Note: the PDK is modified. The flow below ran on ASAP7 with modified .lib files, in which the cells' delays, pin capacitances and power were randomly rescaled. The results are therefore not those of the original ASAP7. The other PDK files (.lef, .gds, wire RC) are unchanged.

===== src/rtl/cb_seg_pkg.sv =====
// Shared types and constants for the code block segmentation engine.
// Includes the bytewise CRC-24 step used by the CB CRC register.
package cb_seg_pkg;

    localparam int CRC_W = 24;
    localparam logic [CRC_W-1:0] CRC24A_POLY = 24'h864CFB;
    localparam logic [CRC_W-1:0] CRC24B_POLY = 24'h800063;

    typedef enum logic [2:0] {
        IDLE,
        CALC,
        FILL,
        DATA,
        CRC
    } state_e;

    function automatic logic [CRC_W-1:0] crc24_byte(
        input logic [CRC_W-1:0] c,
        input logic [7:0]       d,
        input logic [CRC_W-1:0] poly
    );
        logic [CRC_W-1:0] r;
        logic             fb;
        r = c;
        for (int i = 7; i >= 0; i--) begin
            fb = r[CRC_W-1] ^ d[i];
            r  = {r[CRC_W-2:0], 1'b0};
            if (fb) r = r ^ poly;
        end
        return r;
    endfunction

endpackage


===== src/rtl/cb_seg_stream_crc.sv =====
// Registered 24-bit CRC, one byte per enabled cycle, MSB first, init 0.
// Clear has priority over update so the final byte of a CB restarts it.
module cb_crc_byte
    import cb_seg_pkg::*;
#(
    parameter logic [CRC_W-1:0] POLY = CRC24B_POLY
) (
    input  logic             clk,
    input  logic             reset,
    input  logic             clr,
    input  logic             en,
    input  logic [7:0]       d,
    output logic [CRC_W-1:0] crc
);

    logic [CRC_W-1:0] crc_q, crc_d;

    always_comb begin
        crc_d = crc_q;
        if (clr)     crc_d = '0;
        else if (en) crc_d = crc24_byte(crc_q, d, POLY);
    end

    always_ff @(posedge clk or posedge reset) begin
        if (reset) crc_q <= '0;
        else       crc_q <= crc_d;
    end

    assign crc = crc_q;

endmodule


===== src/rtl/cb_seg_stream.sv =====
// Code block segmentation: splits a TB into C CBs with head filler and
// per-CB CRC, broadcasting the byte stream to N_OUT consumers.
module cb_seg_stream
    import cb_seg_pkg::*;
#(
    parameter int               K_BYTES  = 768,
    parameter int               SIZE_W   = 12,
    parameter int               N_OUT    = 2,
    parameter logic [CRC_W-1:0] CRC_POLY = CRC24B_POLY,
    parameter int               CNT_W    = 8
) (
    input  logic              clk,
    input  logic              reset,
    input  logic [SIZE_W-1:0] size_in,
    input  logic              size_valid,
    output logic              size_ready,
    input  logic [7:0]        s_data,
    input  logic              s_valid,
    output logic              s_ready,
    output logic [7:0]        m_data,
    output logic              m_start,
    output logic              m_last,
    output logic              m_filler,
    output logic              m_crc,
    output logic [CNT_W-1:0]  m_cb_idx,
    output logic              m_valid,
    input  logic [N_OUT-1:0]  m_ready,
    output logic [CNT_W-1:0]  cb_count,
    output logic              busy,
    output logic              err
);

    localparam logic [SIZE_W-1:0] L     = SIZE_W'(K_BYTES - 3);
    localparam logic [CNT_W-1:0]  C_MAX = '1;

    state_e            state_q;
    logic [SIZE_W-1:0] rem_q, b_q, f_q, cnt_q;
    logic [CNT_W-1:0]  c_q, idx_q, cb_count_q;
    logic              err_q, rdy_q;

    logic              xfer;
    logic [SIZE_W-1:0] dlen;
    logic [CRC_W-1:0]  crc;

    assign xfer = m_valid && (&m_ready);
    assign dlen = (cb_count_q == CNT_W'(1)) ? b_q
                : (idx_q == '0) ? L - f_q : L;

    always_comb begin
        m_valid  = 1'b0;
        m_data   = 8'h00;
        m_start  = 1'b0;
        m_last   = 1'b0;
        m_filler = 1'b0;
        m_crc    = 1'b0;
        unique case (state_q)
            FILL: begin
                m_valid  = 1'b1;
                m_filler = 1'b1;
                m_start  = (cnt_q == '0);
            end
            DATA: begin
                m_valid = s_valid;
                m_data  = s_data;
                // CB0 with filler already flagged its start in FILL
                m_start = (cnt_q == '0) && !((idx_q == '0) && (f_q != '0));
                m_last  = (cb_count_q == CNT_W'(1)) && (cnt_q == dlen - 1'b1);
            end
            CRC: begin
                m_valid = 1'b1;
                m_crc   = 1'b1;
                m_last  = (cnt_q == SIZE_W'(2));
                if (cnt_q == '0)              m_data = crc[23:16];
                else if (cnt_q == SIZE_W'(1)) m_data = crc[15:8];
                else                          m_data = crc[7:0];
            end
            default: ;
        endcase
    end

    assign s_ready    = (state_q == DATA) && s_valid && (&m_ready);
    assign size_ready = rdy_q;
    assign m_cb_idx   = idx_q;
    assign cb_count   = cb_count_q;
    assign busy       = (state_q != IDLE);
    assign err        = err_q;

    cb_crc_byte #(.POLY(CRC_POLY)) u_crc (
        .clk   (clk),
        .reset (reset),
        .clr   (xfer && m_last),
        .en    (xfer && (state_q == FILL || state_q == DATA)),
        .d     (m_data),
        .crc   (crc)
    );

    always_ff @(posedge clk or posedge reset) begin
        if (reset) begin
            state_q    <= IDLE;
            rem_q      <= '0;
            b_q        <= '0;
            f_q        <= '0;
            cnt_q      <= '0;
            c_q        <= '0;
            idx_q      <= '0;
            cb_count_q <= '0;
            err_q      <= 1'b0;
            rdy_q      <= 1'b0;
        end else begin
            err_q <= 1'b0;
            unique case (state_q)
                IDLE: begin
                    rdy_q <= 1'b1;
                    if (size_valid && rdy_q) begin
                        if (size_in == '0) begin
                            err_q <= 1'b1;
                        end else begin
                            rdy_q      <= 1'b0;
                            rem_q      <= size_in;
                            b_q        <= size_in;
                            c_q        <= CNT_W'(1);
                            idx_q      <= '0;
                            cnt_q      <= '0;
                            cb_count_q <= '0;
                            state_q    <= CALC;
                        end
                    end
                end
                CALC: begin
                    if (rem_q > L) begin
                        if (c_q == C_MAX) begin
                            err_q   <= 1'b1;
                            rdy_q   <= 1'b1;
                            state_q <= IDLE;
                        end else begin
                            rem_q <= rem_q - L;
                            c_q   <= c_q + 1'b1;
                        end
                    end else begin
                        cb_count_q <= c_q;
                        f_q        <= (c_q == CNT_W'(1)) ? '0 : L - rem_q;
                        if ((c_q != CNT_W'(1)) && (rem_q != L)) state_q <= FILL;
                        else                                    state_q <= DATA;
                    end
                end
                FILL: if (xfer) begin
                    if (cnt_q == f_q - 1'b1) begin
                        cnt_q   <= '0;
                        state_q <= DATA;
                    end else begin
                        cnt_q <= cnt_q + 1'b1;
                    end
                end
                DATA: if (xfer) begin
                    if (cnt_q == dlen - 1'b1) begin
                        cnt_q <= '0;
                        if (cb_count_q == CNT_W'(1)) begin
                            rdy_q   <= 1'b1;
                            state_q <= IDLE;
                        end else begin
                            state_q <= CRC;
                        end
                    end else begin
                        cnt_q <= cnt_q + 1'b1;
                    end
                end
                CRC: if (xfer) begin
                    if (cnt_q == SIZE_W'(2)) begin
                        cnt_q <= '0;
                        if (idx_q == cb_count_q - 1'b1) begin
                            idx_q   <= '0;
                            rdy_q   <= 1'b1;
                            state_q <= IDLE;
                        end else begin
                            idx_q   <= idx_q + 1'b1;
                            state_q <= DATA;
                        end
                    end else begin
                        cnt_q <= cnt_q + 1'b1;
                    end
                end
                default: state_q <= IDLE;
            endcase
        end
    end

endmodule


===== config.mk =====
export PLATFORM = asap7
export DESIGN_NAME = cb_seg_stream
export DESIGN_NICKNAME = d
export VERILOG_FILES = /design/src/rtl/cb_seg_pkg.sv /design/src/rtl/cb_seg_stream_crc.sv /design/src/rtl/cb_seg_stream.sv
export SDC_FILE = /design/constraint.sdc
export NUM_CORES = 1
export LEC_CHECK = 0
export BC_NLDM_LIB_FILES = /design/modified/asap7sc7p5t_AO_RVT_FF_nldm_211120.lib /design/modified/asap7sc7p5t_INVBUF_RVT_FF_nldm_220122.lib /design/modified/asap7sc7p5t_OA_RVT_FF_nldm_211120.lib /design/modified/asap7sc7p5t_SIMPLE_RVT_FF_nldm_211120.lib /design/modified/asap7sc7p5t_SEQ_RVT_FF_nldm_220123.lib
export BUFFER_PORTS_ARGS = -buffer_cell BUFx2_ASAP7_75t_R
export CORE_ASPECT_RATIO = 1.75
export CORE_MARGIN = 0.5
export CORE_UTILIZATION = 50
export CORNER = BC
export CTS_BUF_LIST = BUFx2_ASAP7_75t_R BUFx4_ASAP7_75t_R BUFx8_ASAP7_75t_R
export DETAILED_ROUTE_END_ITERATION = 10
export PLACE_DENSITY = 0.68
export SETUP_SLACK_MARGIN = 15.0
export SLEW_MARGIN = 5
export SYNTH_ARGS = -nofsm -noshare
export SYNTH_HDL_FRONTEND = slang
export SYNTH_SLANG_ARGS = --single-unit

===== constraint.sdc =====
# times in ps, capacitances in fF
create_clock -name clk -period 625 [get_ports clk]
set_input_delay 125 -clock clk [delete_from_list [all_inputs] [get_ports clk]]
set_output_delay 125 -clock clk [all_outputs]
set_load 2 [all_outputs]

===== asap7_excerpts/config.mk =====
# From asap7/config.mk (excerpt)
# A value set with ?= is a default, which the design's own settings replace.
export DONT_USE_CELLS          = *x1p*_ASAP7* *xp*_ASAP7*
export DONT_USE_CELLS          += SDF* ICG*
export PLACE_DENSITY ?= 0.60
export MIN_ROUTING_LAYER       ?= M2
export MIN_CLK_ROUTING_LAYER   ?= M4
export MAX_ROUTING_LAYER       ?= M7

===== asap7_excerpts/tech.lef =====
# From asap7/lef/asap7_tech_1x_201209.lef (excerpt)
LAYER M2
  TYPE ROUTING ;
  DIRECTION HORIZONTAL ;
  WIDTH 0.018 ;
  PITCH 0.045 0.036 ;
END M2
LAYER M3
  TYPE ROUTING ;
  DIRECTION VERTICAL ;
  PITCH 0.036 ;
  WIDTH 0.018 ;
END M3
LAYER M4
  TYPE ROUTING ;
  DIRECTION HORIZONTAL ;
  PITCH 0.048 ;
  WIDTH 0.024 ;
END M4
LAYER M5
  TYPE ROUTING ;
  DIRECTION VERTICAL ;
  PITCH 0.048 ;
  WIDTH 0.024 ;
END M5
LAYER M6
  TYPE ROUTING ;
  DIRECTION HORIZONTAL ;
  PITCH 0.064 ;
  WIDTH 0.032 ;
END M6
LAYER M7
  TYPE ROUTING ;
  DIRECTION VERTICAL ;
  PITCH 0.064 ;
  WIDTH 0.032 ;
  TYPE ROUTING ;
  DIRECTION VERTICAL ;
END M7
# From asap7/lef/asap7sc7p5t_28_R_1x_220121a.lef (excerpt)
SITE asap7sc7p5t
  CLASS CORE ;
  SIZE 0.054 BY 0.270 ;
END asap7sc7p5t

===== asap7_excerpts/setRC.tcl =====
# From asap7/setRC.tcl (excerpt)
# kohm/um and fF/um, for estimates until the routed wires are extracted.
set_layer_rc -layer M2 -resistance 4.62311E-02 -capacitance 1.84542E-01
set_layer_rc -layer M3 -resistance 3.63251E-02 -capacitance 1.53955E-01
set_layer_rc -layer M4 -resistance 2.03083E-02 -capacitance 1.89434E-01
set_layer_rc -layer M5 -resistance 1.93005E-02 -capacitance 1.71593E-01
set_layer_rc -layer M6 -resistance 1.18619E-02 -capacitance 1.76146E-01
set_layer_rc -layer M7 -resistance 1.25311E-02 -capacitance 1.47030E-01
set_wire_rc -signal -resistance 3.23151E-02 -capacitance 1.73323E-01
set_wire_rc -clock -resistance 5.13971E-02 -capacitance 1.44549E-01

===== asap7_excerpts/modified/cells.lib =====
/* modified .lib (not the original values) */
/* Excerpt of the modified library that the flow read. Cells: for some kinds of gate, the type with
   the most instances after synthesis. Some cells of the worst setup path after layout are included.
   Some of that path's arcs have their delay table, with only the index points near the path's slews
   and loads. Of an arc's conditions, only those that set its delay on the path are kept. Further
   tables are examples, with their first few index points only. All files have the units and
   conditions of the first. Everything else is left out. */
/* /design/modified/asap7sc7p5t_AO_RVT_FF_nldm_211120.lib (modified) */
library (asap7sc7p5t_AO_RVT_FF_nldm_211120) {
  delay_model : table_lookup;
  capacitive_load_unit (1,ff);
  leakage_power_unit : "1pW";
  time_unit : "1ps";
  voltage_unit : "1V";
  nom_voltage : 0.77;
  lu_table_template (delay_template_7x7_x1) {
    variable_1 : input_net_transition;
    variable_2 : total_output_net_capacitance;
  }
  power_lut_template (power_template_7x7_x1) {
    variable_1 : input_transition_time;
    variable_2 : total_output_net_capacitance;
  }
  cell (AO21x1_ASAP7_75t_R) {
    area : 0.08748;
    leakage_power () {
      value : 144.347;
    }
    pin (Y) {
      direction : output;
      function : "(A1 * A2) + (B)";
      internal_power () {
        related_pin : "B";
        when : "(!A1 * !A2)";
        rise_power (power_template_7x7_x1) {
          index_1 ("5, 10, 20");
          index_2 ("0.72, 1.44, 2.88");
          values ( \
            "0.127054, 0.133031, 0.138215", \
            "0.120954, 0.125872, 0.131237", \
            "0.117382, 0.12184, 0.127506" \
          );
        }
      }
    }
    pin (A1) {
      direction : input;
      capacitance : 0.731609;
      rise_capacitance : 0.731609;
      fall_capacitance : 0.721684;
    }
    pin (A2) {
      direction : input;
      capacitance : 0.748324;
      rise_capacitance : 0.748324;
      fall_capacitance : 0.748121;
    }
    pin (B) {
      direction : input;
      capacitance : 0.748666;
      rise_capacitance : 0.739645;
      fall_capacitance : 0.748666;
    }
  }
  cell (AO32x2_ASAP7_75t_R) {
    area : 0.13122;
    pin (Y) {
      direction : output;
      function : "(A1 * A2 * A3) + (B1 * B2)";
      timing () {
        related_pin : "A3";
        timing_sense : positive_unate;
        timing_type : combinational;
        when : "(A1 * A2 * !B1 * !B2)";
        cell_rise (delay_template_7x7_x1) {
          index_1 ("10, 20");
          index_2 ("1.44, 2.88, 5.76, 11.52");
          values ( \
            "18.968, 21.4769, 25.6391, 32.9044", \
            "20.1214, 22.6262, 26.7876, 34.0457" \
          );
        }
      }
    }
    pin (A1) {
      direction : input;
      capacitance : 0.663068;
      rise_capacitance : 0.657631;
      fall_capacitance : 0.663068;
    }
    pin (A2) {
      direction : input;
      capacitance : 0.554062;
      rise_capacitance : 0.554062;
      fall_capacitance : 0.550495;
    }
    pin (A3) {
      direction : input;
      capacitance : 0.610314;
      rise_capacitance : 0.610314;
      fall_capacitance : 0.606042;
    }
    pin (B1) {
      direction : input;
      capacitance : 0.575084;
      rise_capacitance : 0.575084;
      fall_capacitance : 0.574897;
    }
    pin (B2) {
      direction : input;
      capacitance : 0.523485;
      rise_capacitance : 0.523485;
      fall_capacitance : 0.517852;
    }
  }
}
/* /design/modified/asap7sc7p5t_INVBUF_RVT_FF_nldm_220122.lib (modified) */
library (asap7sc7p5t_INVBUF_RVT_FF_nldm_211120) {
  lu_table_template (delay_template_7x7_x1) {
    variable_1 : input_net_transition;
    variable_2 : total_output_net_capacitance;
  }
  cell (BUFx2_ASAP7_75t_R) {
    area : 0.0729;
    leakage_power () {
      value : 93.0671;
    }
    pin (Y) {
      direction : output;
      function : "A";
      timing () {
        related_pin : "A";
        timing_sense : positive_unate;
        timing_type : combinational;
        cell_rise (delay_template_7x7_x1) {
          index_1 ("10, 20, 40");
          index_2 ("1.44, 2.88");
          values ( \
            "11.0687, 12.8451", \
            "13.1729, 14.9382", \
            "16.0296, 17.8517" \
          );
        }
      }
    }
    pin (A) {
      direction : input;
      capacitance : 0.652057;
      rise_capacitance : 0.652057;
      fall_capacitance : 0.651678;
    }
  }
  cell (INVx1_ASAP7_75t_R) {
    area : 0.04374;
    leakage_power () {
      value : 32.9424;
    }
    pin (Y) {
      direction : output;
      function : "!A";
      timing () {
        related_pin : "A";
        timing_sense : negative_unate;
        timing_type : combinational;
        cell_fall (delay_template_7x7_x1) {
          index_1 ("20, 40, 80, 160");
          index_2 ("1.44, 2.88, 5.76");
          values ( \
            "5.79131, 8.18457, 12.112", \
            "7.41952, 10.6558, 15.5324", \
            "9.41925, 13.692, 20.3073", \
            "11.7448, 17.4779, 26.1309" \
          );
        }
      }
    }
    pin (A) {
      direction : input;
      capacitance : 0.642693;
      rise_capacitance : 0.642657;
      fall_capacitance : 0.642693;
    }
  }
}
/* /design/modified/asap7sc7p5t_OA_RVT_FF_nldm_211120.lib (modified) */
library (asap7sc7p5t_OA_RVT_FF_nldm_211120) {
  lu_table_template (delay_template_7x7_x1) {
    variable_1 : input_net_transition;
    variable_2 : total_output_net_capacitance;
  }
  cell (OA211x2_ASAP7_75t_R) {
    area : 0.11664;
    leakage_power () {
      value : 164.805;
    }
    pin (Y) {
      direction : output;
      function : "(A1 * B * C) + (A2 * B * C)";
      timing () {
        related_pin : "A1";
        timing_sense : positive_unate;
        timing_type : combinational;
        cell_rise (delay_template_7x7_x1) {
          index_1 ("5, 10");
          index_2 ("1.44, 2.88");
          values ( \
            "19.9398, 22.9108", \
            "21.4021, 24.2745" \
          );
        }
      }
    }
    pin (A1) {
      direction : input;
      capacitance : 0.643988;
      rise_capacitance : 0.6386;
      fall_capacitance : 0.643988;
    }
    pin (A2) {
      direction : input;
      capacitance : 0.678799;
      rise_capacitance : 0.67838;
      fall_capacitance : 0.678799;
    }
    pin (B) {
      direction : input;
      capacitance : 0.52005;
      rise_capacitance : 0.52005;
      fall_capacitance : 0.512046;
    }
    pin (C) {
      direction : input;
      capacitance : 0.532241;
      rise_capacitance : 0.532241;
      fall_capacitance : 0.522579;
    }
  }
}
/* /design/modified/asap7sc7p5t_SIMPLE_RVT_FF_nldm_211120.lib (modified) */
library (asap7sc7p5t_SIMPLE_RVT_FF_nldm_250407) {
  lu_table_template (delay_template_7x7) {
    variable_1 : input_net_transition;
    variable_2 : total_output_net_capacitance;
  }
  power_lut_template (power_template_7x7) {
    variable_1 : input_transition_time;
    variable_2 : total_output_net_capacitance;
  }
  cell (AND2x2_ASAP7_75t_R) {
    area : 0.08748;
    cell_leakage_power : 157.19;
    leakage_power () {
      value : 157.19;
    }
    pin (Y) {
      direction : output;
      function : "(A * B)";
    }
    pin (A) {
      direction : input;
      capacitance : 0.469387;
      rise_capacitance : 0.469387;
      fall_capacitance : 0.460016;
    }
    pin (B) {
      direction : input;
      capacitance : 0.478919;
      rise_capacitance : 0.478195;
      fall_capacitance : 0.478919;
    }
  }
  cell (AND5x1_ASAP7_75t_R) {
    area : 0.11664;
    pin (Y) {
      direction : output;
      function : "(A * B * C * D * E)";
      timing () {
        related_pin : "C";
        timing_sense : positive_unate;
        timing_type : combinational;
        cell_rise (delay_template_7x7) {
          index_1 ("5, 10");
          index_2 ("5.76, 11.52");
          values ( \
            "38.6577, 53.2968", \
            "39.4488, 54.0957" \
          );
        }
      }
    }
    pin (A) {
      direction : input;
      capacitance : 0.469598;
      rise_capacitance : 0.468049;
      fall_capacitance : 0.469598;
    }
    pin (B) {
      direction : input;
      capacitance : 0.432462;
      rise_capacitance : 0.432462;
      fall_capacitance : 0.424054;
    }
    pin (C) {
      direction : input;
      capacitance : 0.43129;
      rise_capacitance : 0.43129;
      fall_capacitance : 0.422131;
    }
    pin (D) {
      direction : input;
      capacitance : 0.431022;
      rise_capacitance : 0.431022;
      fall_capacitance : 0.421362;
    }
    pin (E) {
      direction : input;
      capacitance : 0.465136;
      rise_capacitance : 0.465136;
      fall_capacitance : 0.454755;
    }
  }
  cell (MAJx2_ASAP7_75t_R) {
    area : 0.13122;
    cell_leakage_power : 121.792;
    leakage_power () {
      value : 121.792;
    }
    pin (Y) {
      direction : output;
      function : "(A * B) + (A * C) + (B * C)";
      timing () {
        related_pin : "A";
        timing_sense : positive_unate;
        timing_type : combinational;
        cell_rise (delay_template_7x7) {
          index_1 ("5, 10");
          index_2 ("1.44, 2.88, 5.76");
          values ( \
            "17.5831, 20.3034, 24.9571", \
            "19.1113, 21.8274, 26.4698" \
          );
        }
      }
    }
    pin (A) {
      direction : input;
      capacitance : 0.554475;
      rise_capacitance : 0.554475;
      fall_capacitance : 0.554218;
    }
    pin (B) {
      direction : input;
      capacitance : 1.05059;
      rise_capacitance : 1.04131;
      fall_capacitance : 1.05059;
    }
    pin (C) {
      direction : input;
      capacitance : 0.90473;
      rise_capacitance : 0.902588;
      fall_capacitance : 0.90473;
    }
  }
  cell (NAND2x1_ASAP7_75t_R) {
    area : 0.08748;
    cell_leakage_power : 105.153;
    leakage_power () {
      value : 105.153;
    }
    pin (Y) {
      direction : output;
      function : "(!A) + (!B)";
      timing () {
        related_pin : "A";
        timing_sense : negative_unate;
        timing_type : combinational;
        cell_rise (delay_template_7x7) {
          index_1 ("5, 10");
          index_2 ("0.72, 1.44, 2.88");
          values ( \
            "6.1264, 7.70819, 10.7829", \
            "7.42124, 9.01248, 12.1082" \
          );
        }
      }
    }
    pin (A) {
      direction : input;
      capacitance : 0.906343;
      rise_capacitance : 0.906343;
      fall_capacitance : 0.87806;
    }
    pin (B) {
      direction : input;
      capacitance : 0.907662;
      rise_capacitance : 0.90631;
      fall_capacitance : 0.907662;
    }
  }
  cell (NOR2x1_ASAP7_75t_R) {
    area : 0.08748;
    cell_leakage_power : 74.3141;
    leakage_power () {
      value : 74.3141;
    }
    pin (Y) {
      direction : output;
      function : "(!A * !B)";
      timing () {
        related_pin : "A";
        timing_sense : negative_unate;
        timing_type : combinational;
        cell_rise (delay_template_7x7) {
          index_1 ("5, 10, 20");
          index_2 ("0.72, 1.44, 2.88");
          values ( \
            "5.90341, 7.54702, 10.7617", \
            "6.96379, 8.65986, 11.8906", \
            "8.3299, 10.3521, 13.942" \
          );
        }
      }
    }
    pin (A) {
      direction : input;
      capacitance : 1.1657;
      rise_capacitance : 1.12644;
      fall_capacitance : 1.1657;
    }
    pin (B) {
      direction : input;
      capacitance : 1.18148;
      rise_capacitance : 1.18148;
      fall_capacitance : 1.17939;
    }
  }
  cell (OR3x1_ASAP7_75t_R) {
    area : 0.08748;
    cell_leakage_power : 125.956;
    leakage_power () {
      value : 125.956;
    }
    pin (Y) {
      direction : output;
      function : "(A) + (B) + (C)";
    }
    pin (A) {
      direction : input;
      capacitance : 0.673306;
      rise_capacitance : 0.673306;
      fall_capacitance : 0.672041;
    }
    pin (B) {
      direction : input;
      capacitance : 0.631583;
      rise_capacitance : 0.619504;
      fall_capacitance : 0.631583;
    }
    pin (C) {
      direction : input;
      capacitance : 0.665656;
      rise_capacitance : 0.652158;
      fall_capacitance : 0.665656;
    }
  }
  cell (OR5x1_ASAP7_75t_R) {
    area : 0.11664;
    pin (Y) {
      direction : output;
      function : "(A) + (B) + (C) + (D) + (E)";
      timing () {
        related_pin : "B";
        timing_sense : positive_unate;
        timing_type : combinational;
        cell_fall (delay_template_7x7) {
          index_1 ("10, 20");
          index_2 ("11.52, 23.04");
          values ( \
            "49.9037, 72.548", \
            "51.6315, 74.2823" \
          );
        }
      }
    }
    pin (A) {
      direction : input;
      capacitance : 0.58436;
      rise_capacitance : 0.58436;
      fall_capacitance : 0.582399;
    }
    pin (B) {
      direction : input;
      capacitance : 0.538152;
      rise_capacitance : 0.526417;
      fall_capacitance : 0.538152;
    }
    pin (C) {
      direction : input;
      capacitance : 0.536088;
      rise_capacitance : 0.523783;
      fall_capacitance : 0.536088;
    }
    pin (D) {
      direction : input;
      capacitance : 0.536506;
      rise_capacitance : 0.523245;
      fall_capacitance : 0.536506;
    }
    pin (E) {
      direction : input;
      capacitance : 0.578498;
      rise_capacitance : 0.564393;
      fall_capacitance : 0.578498;
    }
  }
  cell (TIEHIx1_ASAP7_75t_R) {
    area : 0.04374;
    cell_leakage_power : 1.27997;
    leakage_power () {
      value : 1.27997;
    }
    pin (H) {
      direction : output;
      function : "1";
    }
  }
  cell (XNOR2x2_ASAP7_75t_R) {
    area : 0.16038;
    cell_leakage_power : 135.841;
    leakage_power () {
      value : 135.841;
    }
    pin (Y) {
      direction : output;
      function : "(A * B) + (!A * !B)";
      timing () {
        related_pin : "A";
        timing_sense : non_unate;
        timing_type : combinational;
        cell_rise (delay_template_7x7) {
          index_1 ("10, 20");
          index_2 ("1.44, 2.88, 5.76");
          values ( \
            "13.5722, 14.9814, 17.5027", \
            "14.826, 16.2333, 18.7612" \
          );
        }
      }
      internal_power () {
        related_pin : "B";
        rise_power (power_template_7x7) {
          index_1 ("5, 10, 20");
          index_2 ("1.44, 2.88, 5.76");
          values ( \
            "1.30689, 1.32751, 1.34501", \
            "1.2944, 1.31379, 1.33236", \
            "1.28683, 1.30661, 1.32536" \
          );
        }
      }
    }
    pin (A) {
      direction : input;
      capacitance : 1.20129;
      rise_capacitance : 1.19417;
      fall_capacitance : 1.20129;
    }
    pin (B) {
      direction : input;
      capacitance : 1.12592;
      rise_capacitance : 1.12592;
      fall_capacitance : 1.01922;
    }
  }
}
/* /design/modified/asap7sc7p5t_SEQ_RVT_FF_nldm_220123.lib (modified) */
library (asap7sc7p5t_SEQ_RVT_FF_nldm_220123) {
  lu_table_template (delay_template_7x7) {
    variable_1 : input_net_transition;
    variable_2 : total_output_net_capacitance;
  }
  power_lut_template (passive_power_template_7x1) {
    variable_1 : input_transition_time;
  }
  cell (DFFASRHQNx1_ASAP7_75t_R) {
    area : 0.37908;
    leakage_power () {
      value : 287.913;
    }
    pin (QN) {
      direction : output;
      function : "IQN";
      timing () {
        related_pin : "CLK";
        timing_sense : non_unate;
        timing_type : rising_edge;
        cell_rise (delay_template_7x7) {
          index_1 ("10, 20");
          index_2 ("5.76, 11.52, 23.04");
          values ( \
            "35.6558, 45.8858, 64.9307", \
            "37.3365, 47.5626, 66.6078" \
          );
        }
      }
    }
    pin (CLK) {
      direction : input;
      capacitance : 0.503152;
      rise_capacitance : 0.503152;
      fall_capacitance : 0.502958;
      internal_power () {
        when : "(!D * !RESETN * !SETN * !QN)";
        rise_power (passive_power_template_7x1) {
          index_1 ("5, 10, 20");
          values ( \
            "0.30105, 0.296694, 0.292475" \
          );
        }
      }
    }
    pin (D) {
      direction : input;
      capacitance : 0.623429;
      rise_capacitance : 0.623429;
      fall_capacitance : 0.620511;
    }
    pin (RESETN) {
      direction : input;
      capacitance : 0.802909;
      rise_capacitance : 0.802909;
      fall_capacitance : 0.800303;
    }
    pin (SETN) {
      direction : input;
      capacitance : 1.16446;
      rise_capacitance : 1.16211;
      fall_capacitance : 1.16446;
    }
    ff (IQN,IQNN) {
      clear : "!SETN";
      clocked_on : "CLK";
      next_state : "!D";
      preset : "!RESETN";
    }
  }
}

Results with the modified .lib:
* Word-level counts from Yosys, hierarchy flattened
Cells that the tools add are included.
Word-level totals: bits in writable memories 0, memory bits (read-only) 0, latch bits 0, bits in registers 101, input bits 26, memories 0
Operators by class: multiply operators 0, bitwise operators 18, muxes and demuxes 91, equal/unequal tests 29, shift-type cells 0, reductions and logical operators 33, add/subtract/negate cells 9, order comparisons 1, divide/modulo/power cells 0
Operators by type and width (count):
- $mux 24 | 24
- $mux 12 | 15
- $mux 8 | 12
- $pmux 8 s2 | 4
- $pmux 12 s4 | 1
- $not 5->5 | 8
- $mux 3 | 11
- $eq 12x12->1 | 2
- $logic_not 12->1 | 2
- $pmux 12 s2 | 1
- $sub 10x12->12 const A | 2
- $sub 12x1->12 const B | 2
- $ne 2x2->1 const B | 11
- $reduce_and 9->1 | 2
- $add 8x1->8 const B | 2
- $eq 8x1->1 const B | 2
- $mux 1 | 16
- $pmux 3 s5 | 1
- $add 12x1->12 const B | 1
- $eq 12x1->1 const B | 1
- $eq 12x2->1 const B | 1
- $gt 12x10->1 const B | 1
- $ne 12x10->1 const B | 1
- $reduce_bool 12->1 | 1
- 29 further kinds | 57

* Depth between registers and ports, before layout
depth after elaboration 37, depth in mapped cells 13, gate-level depth less buffers 11

* Modules after synthesis
A second synthesis with hierarchy kept.
Second synthesis, totals: cell total of the unflattened synthesis 835, area, all modules 109.933 um^2
By module, submodules not included:
- cb_seg_stream | times used 1, area each 90.148 um^2, cells an instance 704
- cb_crc_byte | times used 1, area each 19.785 um^2, cells an instance 131

* Worst setup path after synthesis
No wires, ideal clock.
path kind reg-to-output, start register idx_q[2] (netlist: m_cb_idx[2]), end output port m_last, required time 500.0 ps, path slack 266.2 ps, data arrival time 233.8 ps, stages on the path, launching flop included 10, cell sequence DFFASRHQNx1 > AND4x1 > AND2x2 > BUFx3 > AND4x1 > OA222x2 > AND5x1 > XNOR2x2 > AND2x2 > AO32x2
Between the ends: longest elaborated chain between the ends 7
Ends and longest elaborated chain:
- start: declaration | RTL line cb_seg_stream.sv:38 | logic [CNT_W-1:0] c_q, idx_q, cb_count_q;
- start signal: assignment | RTL line cb_seg_stream.sv:175 | idx_q <= idx_q + 1'b1;
- $logic_not 8->1 | RTL line cb_seg_stream.sv:47 | : (idx_q == '0) ? L - f_q : L;
- $mux 12 | RTL line cb_seg_stream.sv:47
- $mux 12 | RTL line cb_seg_stream.sv:46 | assign dlen = (cb_count_q == CNT_W'(1)) ? b_q
- $sub 12x1->12 | RTL line cb_seg_stream.sv:67 | m_last = (cb_count_q == CNT_W'(1)) && (cnt_q == dlen - 1'b1);
- $eq 12x12->1 | RTL line cb_seg_stream.sv:67
- $logic_and 1x1->1 | RTL line cb_seg_stream.sv:67
- $pmux 1 s2 | RTL line cb_seg_stream.sv:56 | unique case (state_q)
- end: declaration | RTL line cb_seg_stream.sv:22 | output logic m_last,
Every way passes these cells.

* Worst setup path in the final report
start register cb_count_q[1] (netlist: cb_count[1]), end output port m_last
Between the ends: longest elaborated chain between the ends 6
Ends and longest elaborated chain:
- start: declaration | RTL line cb_seg_stream.sv:38
- start signal: assignment | RTL line cb_seg_stream.sv:140 | cb_count_q <= c_q;
- $eq 8x1->1 * | RTL line cb_seg_stream.sv:46, cb_seg_stream.sv:67
- $mux 12 | RTL line cb_seg_stream.sv:46
- $sub 12x1->12 | RTL line cb_seg_stream.sv:67
- $eq 12x12->1 | RTL line cb_seg_stream.sv:67
- $logic_and 1x1->1 * | RTL line cb_seg_stream.sv:67
- $pmux 1 s2 * | RTL line cb_seg_stream.sv:56
Every way passes the cells marked *; elsewhere a longest branch is shown, timed or not.

* The excerpt's cells in the synthesized netlist
Cells by type:
- DFFASRHQNx1 | count 101, area of all instances 38.287 um^2
- INVx1 | count 85, area of all instances 3.718 um^2
- AO21x1 | count 76, area of all instances 6.648 um^2
- NAND2x1 | count 62, area of all instances 5.424 um^2
- BUFx2 | count 51, area of all instances 3.718 um^2
- AND2x2 | count 46, area of all instances 4.024 um^2
- OR3x1 | count 44, area of all instances 3.849 um^2
- XNOR2x2 | count 42, area of all instances 6.736 um^2
- OA211x2 | count 41, area of all instances 4.782 um^2
- NOR2x1 | count 27, area of all instances 2.362 um^2
- AND5x1 | count 20, area of all instances 2.333 um^2
- OR5x1 | count 11, area of all instances 1.283 um^2
- AO32x2 | count 1, area of all instances 0.131 um^2
- MAJx2 | count 1, area of all instances 0.131 um^2
- TIEHIx1 | count 1, area of all instances 0.044 um^2
- types not in the excerpt (27) | count 286, area of all instances 34.919 um^2
- total | count 895, area of all instances 118.390 um^2

* Slew, load and delay along the final worst setup path
Loads are pin plus wire capacitance. Wire resistance can move a delay away from a plain table lookup.
Launch: path kind reg-to-output, clock arrival at the launching flip-flop 38.4 ps
Arc by arc:
- DFFASRHQNx1 | pins CLK -> QN, transitions rise -> rise, input wire delay 0.0 ps, input slew 15.9 ps, output load 9.10 fF, cell delay 42.3 ps
- INVx1 | pins A -> Y, transitions rise -> fall, input wire delay 0.5 ps, input slew 40.6 ps, output load 2.66 fF, cell delay 10.0 ps
- OR5x1 | pins B -> Y, transitions fall -> fall, input wire delay 0.2 ps, input slew 13.1 ps, output load 18.70 fF, cell delay 62.5 ps
- AO21x2 | pins A1 -> Y, transitions fall -> fall, input wire delay 3.0 ps, input slew 88.5 ps, output load 6.49 fF, cell delay 37.7 ps
- AND5x2 | pins D -> Y, transitions fall -> fall, input wire delay 0.3 ps, input slew 19.7 ps, output load 4.35 fF, cell delay 26.4 ps
- XNOR2x2 | pins A -> Y, transitions fall -> rise, input wire delay 0.1 ps, input slew 14.3 ps, output load 1.18 fF, cell delay 13.8 ps
- AND4x1 | pins C -> Y, transitions rise -> rise, input wire delay 0.1 ps, input slew 5.0 ps, output load 0.59 fF, cell delay 19.0 ps
- AND5x1 | pins C -> Y, transitions rise -> rise, input wire delay 0.1 ps, input slew 8.6 ps, output load 0.77 fF, cell delay 26.5 ps
- AO32x2 | pins A3 -> Y, transitions rise -> rise, input wire delay 0.1 ps, input slew 11.4 ps, output load 3.39 fF, cell delay 22.2 ps
- BUFx2 | pins A -> Y, transitions rise -> rise, input wire delay 0.6 ps, input slew 16.3 ps, output load 2.10 fF, cell delay 13.1 ps
At the end point: data arrival time 317.0 ps, required time 500.0 ps, path slack 183.0 ps

Results with the modified .lib:
==> reports/metrics.cfg <==
[run_status]
outcome = finished, final reports clean

[setup_path]
required_ps = 500
critPathMaxStageDelay_ps = 62
startpoint_type = flop
r2r_setup_slack_ps = 294
critPathKind = flop to primary output
crit_buf_inv = 2
crit_fanout = 18
cp_top_family = simple AND/OR/NAND/NOR gates
cp_slowest_cell = OR5x1
worst_ep_arrival_time_ps = 317
critPathCaptureType = primary output
path_cells = INVx1, OR5x1, AO21x2, AND5x2, XNOR2x2, AND4x1, AND5x1, AO32x2, BUFx2

[logic_synthesis]
synthDistinctLibCells = 42
async_flop_share_pct = 100
ys_seq_area_share_pct = 32.3
postSynthCellCount = 895
syn_avg_cell_area_um2 = 0.132
synth_flop_cell = DFFASRHQNx1
ys_ff_latch = 101
syn_area_um2 = 118
yosys_warnings = 1

[detailed_routing]
drtPass1Iterations = 4
drt-vias-per-instance = 7.50
vias = 8730
drt_iter0_markers = 150
drc = 0
avgRoutedWirePerCell_um = 2.21
ant_nets = 0
wirelength_um = 2570

[cts]
cts_num_sinks = 101
insertion_delay_ps = 41
path_clk_slew_ps = 16
numCtsBuffers = 9
cts_setup_buffers = 0
clockBufferDepth = 2
postCtsHoldBufs = 0
tritoncts = built
cts_root_buffer = BUFx4
cts-htree-levels = 3
ctsResizeCount = 0

[sta]
post-route-period-util_pct = 70.7
holdWs_ps = 32.3
fin_skew_ps = 3.91
hold_violations = 0
final.min_clock_period_ps = 442
tightestPinTransition_ps = 149
finalSetupViolCount = 0
maxSlewHeadroom_pct = 53.4
timing.setup.tns_ps = 0
fmax_mhz = 2260
rsz0062_at_grt = false
slew_violations = 0

[global_routing]
grt_max_degree = 57
grt.total_usage_pct = 11.8
gr-total-overflow = 0
grt_pass1_wl_um = 4040
grt_pass1_vias = 8061

[finish]
num_antenna_cells = 0
final_net_count = 1035
drive_above_1_share_pct = 30.0
fillers = 1333
final_cell_mix = 101 x DFFASRHQNx1, 101 x TIEHIx1, 85 x INVx1
syn2layout_area_growth_pct = 9.04
stdcell_area_um2 = 129

[pwr]
powerDensity_nw_per_um2 = 14600
power.total_mw = 1.89
p_leak_nw = 98.5
peakVddDrop_v = 0.00460

[placement]
dpl.hpwl_um = 2000
numPortBuffers = 58
gp_congestion = 0.591
dpl-instance-area_um2 = 127

[floorplan]
die_w_um = 12.6
core_um2 = 234
start_util_pct = 50.6
top_level_ports = 59
chipHeight_um = 21.4
dieArea_um2 = 270
fp-row-count = 75

[worst_hold_path]
holdCritPathClass = flop to flop

[run]
cap_violations = 0

Yosys cell counts (21+ instances only):
cell / count / share of area [%]
OAI21x1: 26 / 2.6
DFFASRHQNx1: 101 / 32
XNOR2x2: 42 / 5.7
NAND2x1: 62 / 4.6
AND2x2: 46 / 3.4
INVx1: 85 / 3.1
OR2x2: 21 / 1.6
AND3x1: 38 / 2.8
AO21x1: 76 / 5.6
BUFx2: 51 / 3.1
OA211x2: 41 / 4.0
OA21x2: 40 / 3.4
OR3x1: 44 / 3.3
NOR2x1: 27 / 2.0
AND4x1: 24 / 2.1
worst paths after layout:
| kind | to | cells past startpoint | startpoint |
|---|---|---|---|
| min reg2reg | cb_count[7] | 1 | cb_count[7] |
| min in group asynchronous | m_cb_idx[5] | 2 | reset |
| min | cb_count[7] | 1 | cb_count[7] |
| max reg2reg | cnt_q[6] | 10 | cb_count[1] |
| max | m_last | 9 | cb_count[1] |
| max in group asynchronous | f_q[10] | 3 | reset |
worst register-to-register path: stages, from the launching register on:
cell,delay [ps]
DFFASRHQNx1,42
INVx1,11
OR5x1,63
AO21x2,41
OA211x2,26
AO22x1,18
OA211x2,23
AND5x1,19
AO21x1,32
NAND2x1,26
AND3x1,21
layer usage:
layer / vias to the layer above / global-route usage, % / wire [um]
M3: 353 / 29.5 / 1560
M4: 52 / 1.54 / 123
M5: 0 / 3.49 / 59
M1: 3327 / - / -
M7: - / 0 / 0
M2: 4998 / 22.0 / 826
M6: 0 / 0 / 0
logic make-up (layout without fill, tap and decap cells):
family                     after synthesis  count (layout)  share of synthesized area [%]
and+or+nand+nor                        322             322                           26.1
AOI/OAI and AO/OA                      265             265                           26.0
buffers and inverters                  142             161                           6.82
DFF                                    101             101                           32.3
xor gates and xnor gates                63              63                           8.55
adders and majority gates                1               1                          0.111
other                                    1             101                         0.0369
area by class of cell:
cell class / instances / area, um2 / area share [%]
clock buffer: 11 / 1.27 / 0.983
clock inverter: 5 / 0.408 / 0.316
inverter: 85 / 3.72 / 2.88
multi-input combinational: 651 / 72.0 / 55.8
sequential: 101 / 38.3 / 29.7
tap: 150 / 4.37 / 3.39
tie: 101 / 4.42 / 3.42
timing repair buffer: 60 / 4.64 / 3.59
sequential cells by signal, indices dropped and copies added (netlist names):
| register | cells |
|---|---|
| f_q | 12 |
| cnt_q | 12 |
| u_crc.crc | 24 |
| rem_q | 12 |
| state_q | 3 |
| m_cb_idx | 8 |
| size_ready | 1 |
| cb_count | 8 |
| b_q | 12 |
| err | 1 |
| c_q | 8 |
power breakdown:
group,internal [mW],switching (mW),total (mW)
combinational,0.601,0.691,1.29
clock,0.0466,0.0861,0.133
sequential,0.314,0.149,0.462
stage by stage:
stage / worst slack, ps / util [%] / cells
floorplan: 266 / - / 995
global placement: 228 / 54.3 / 1147
detailed placement: 226 / 54.3 / 1147
CTS: 182 / 55.0 / 1163
global route: 172 / 55.2 / 1164
finish: 183 / 55.2 / 1164
Note: power is estimated with default switching activity, not from simulation.
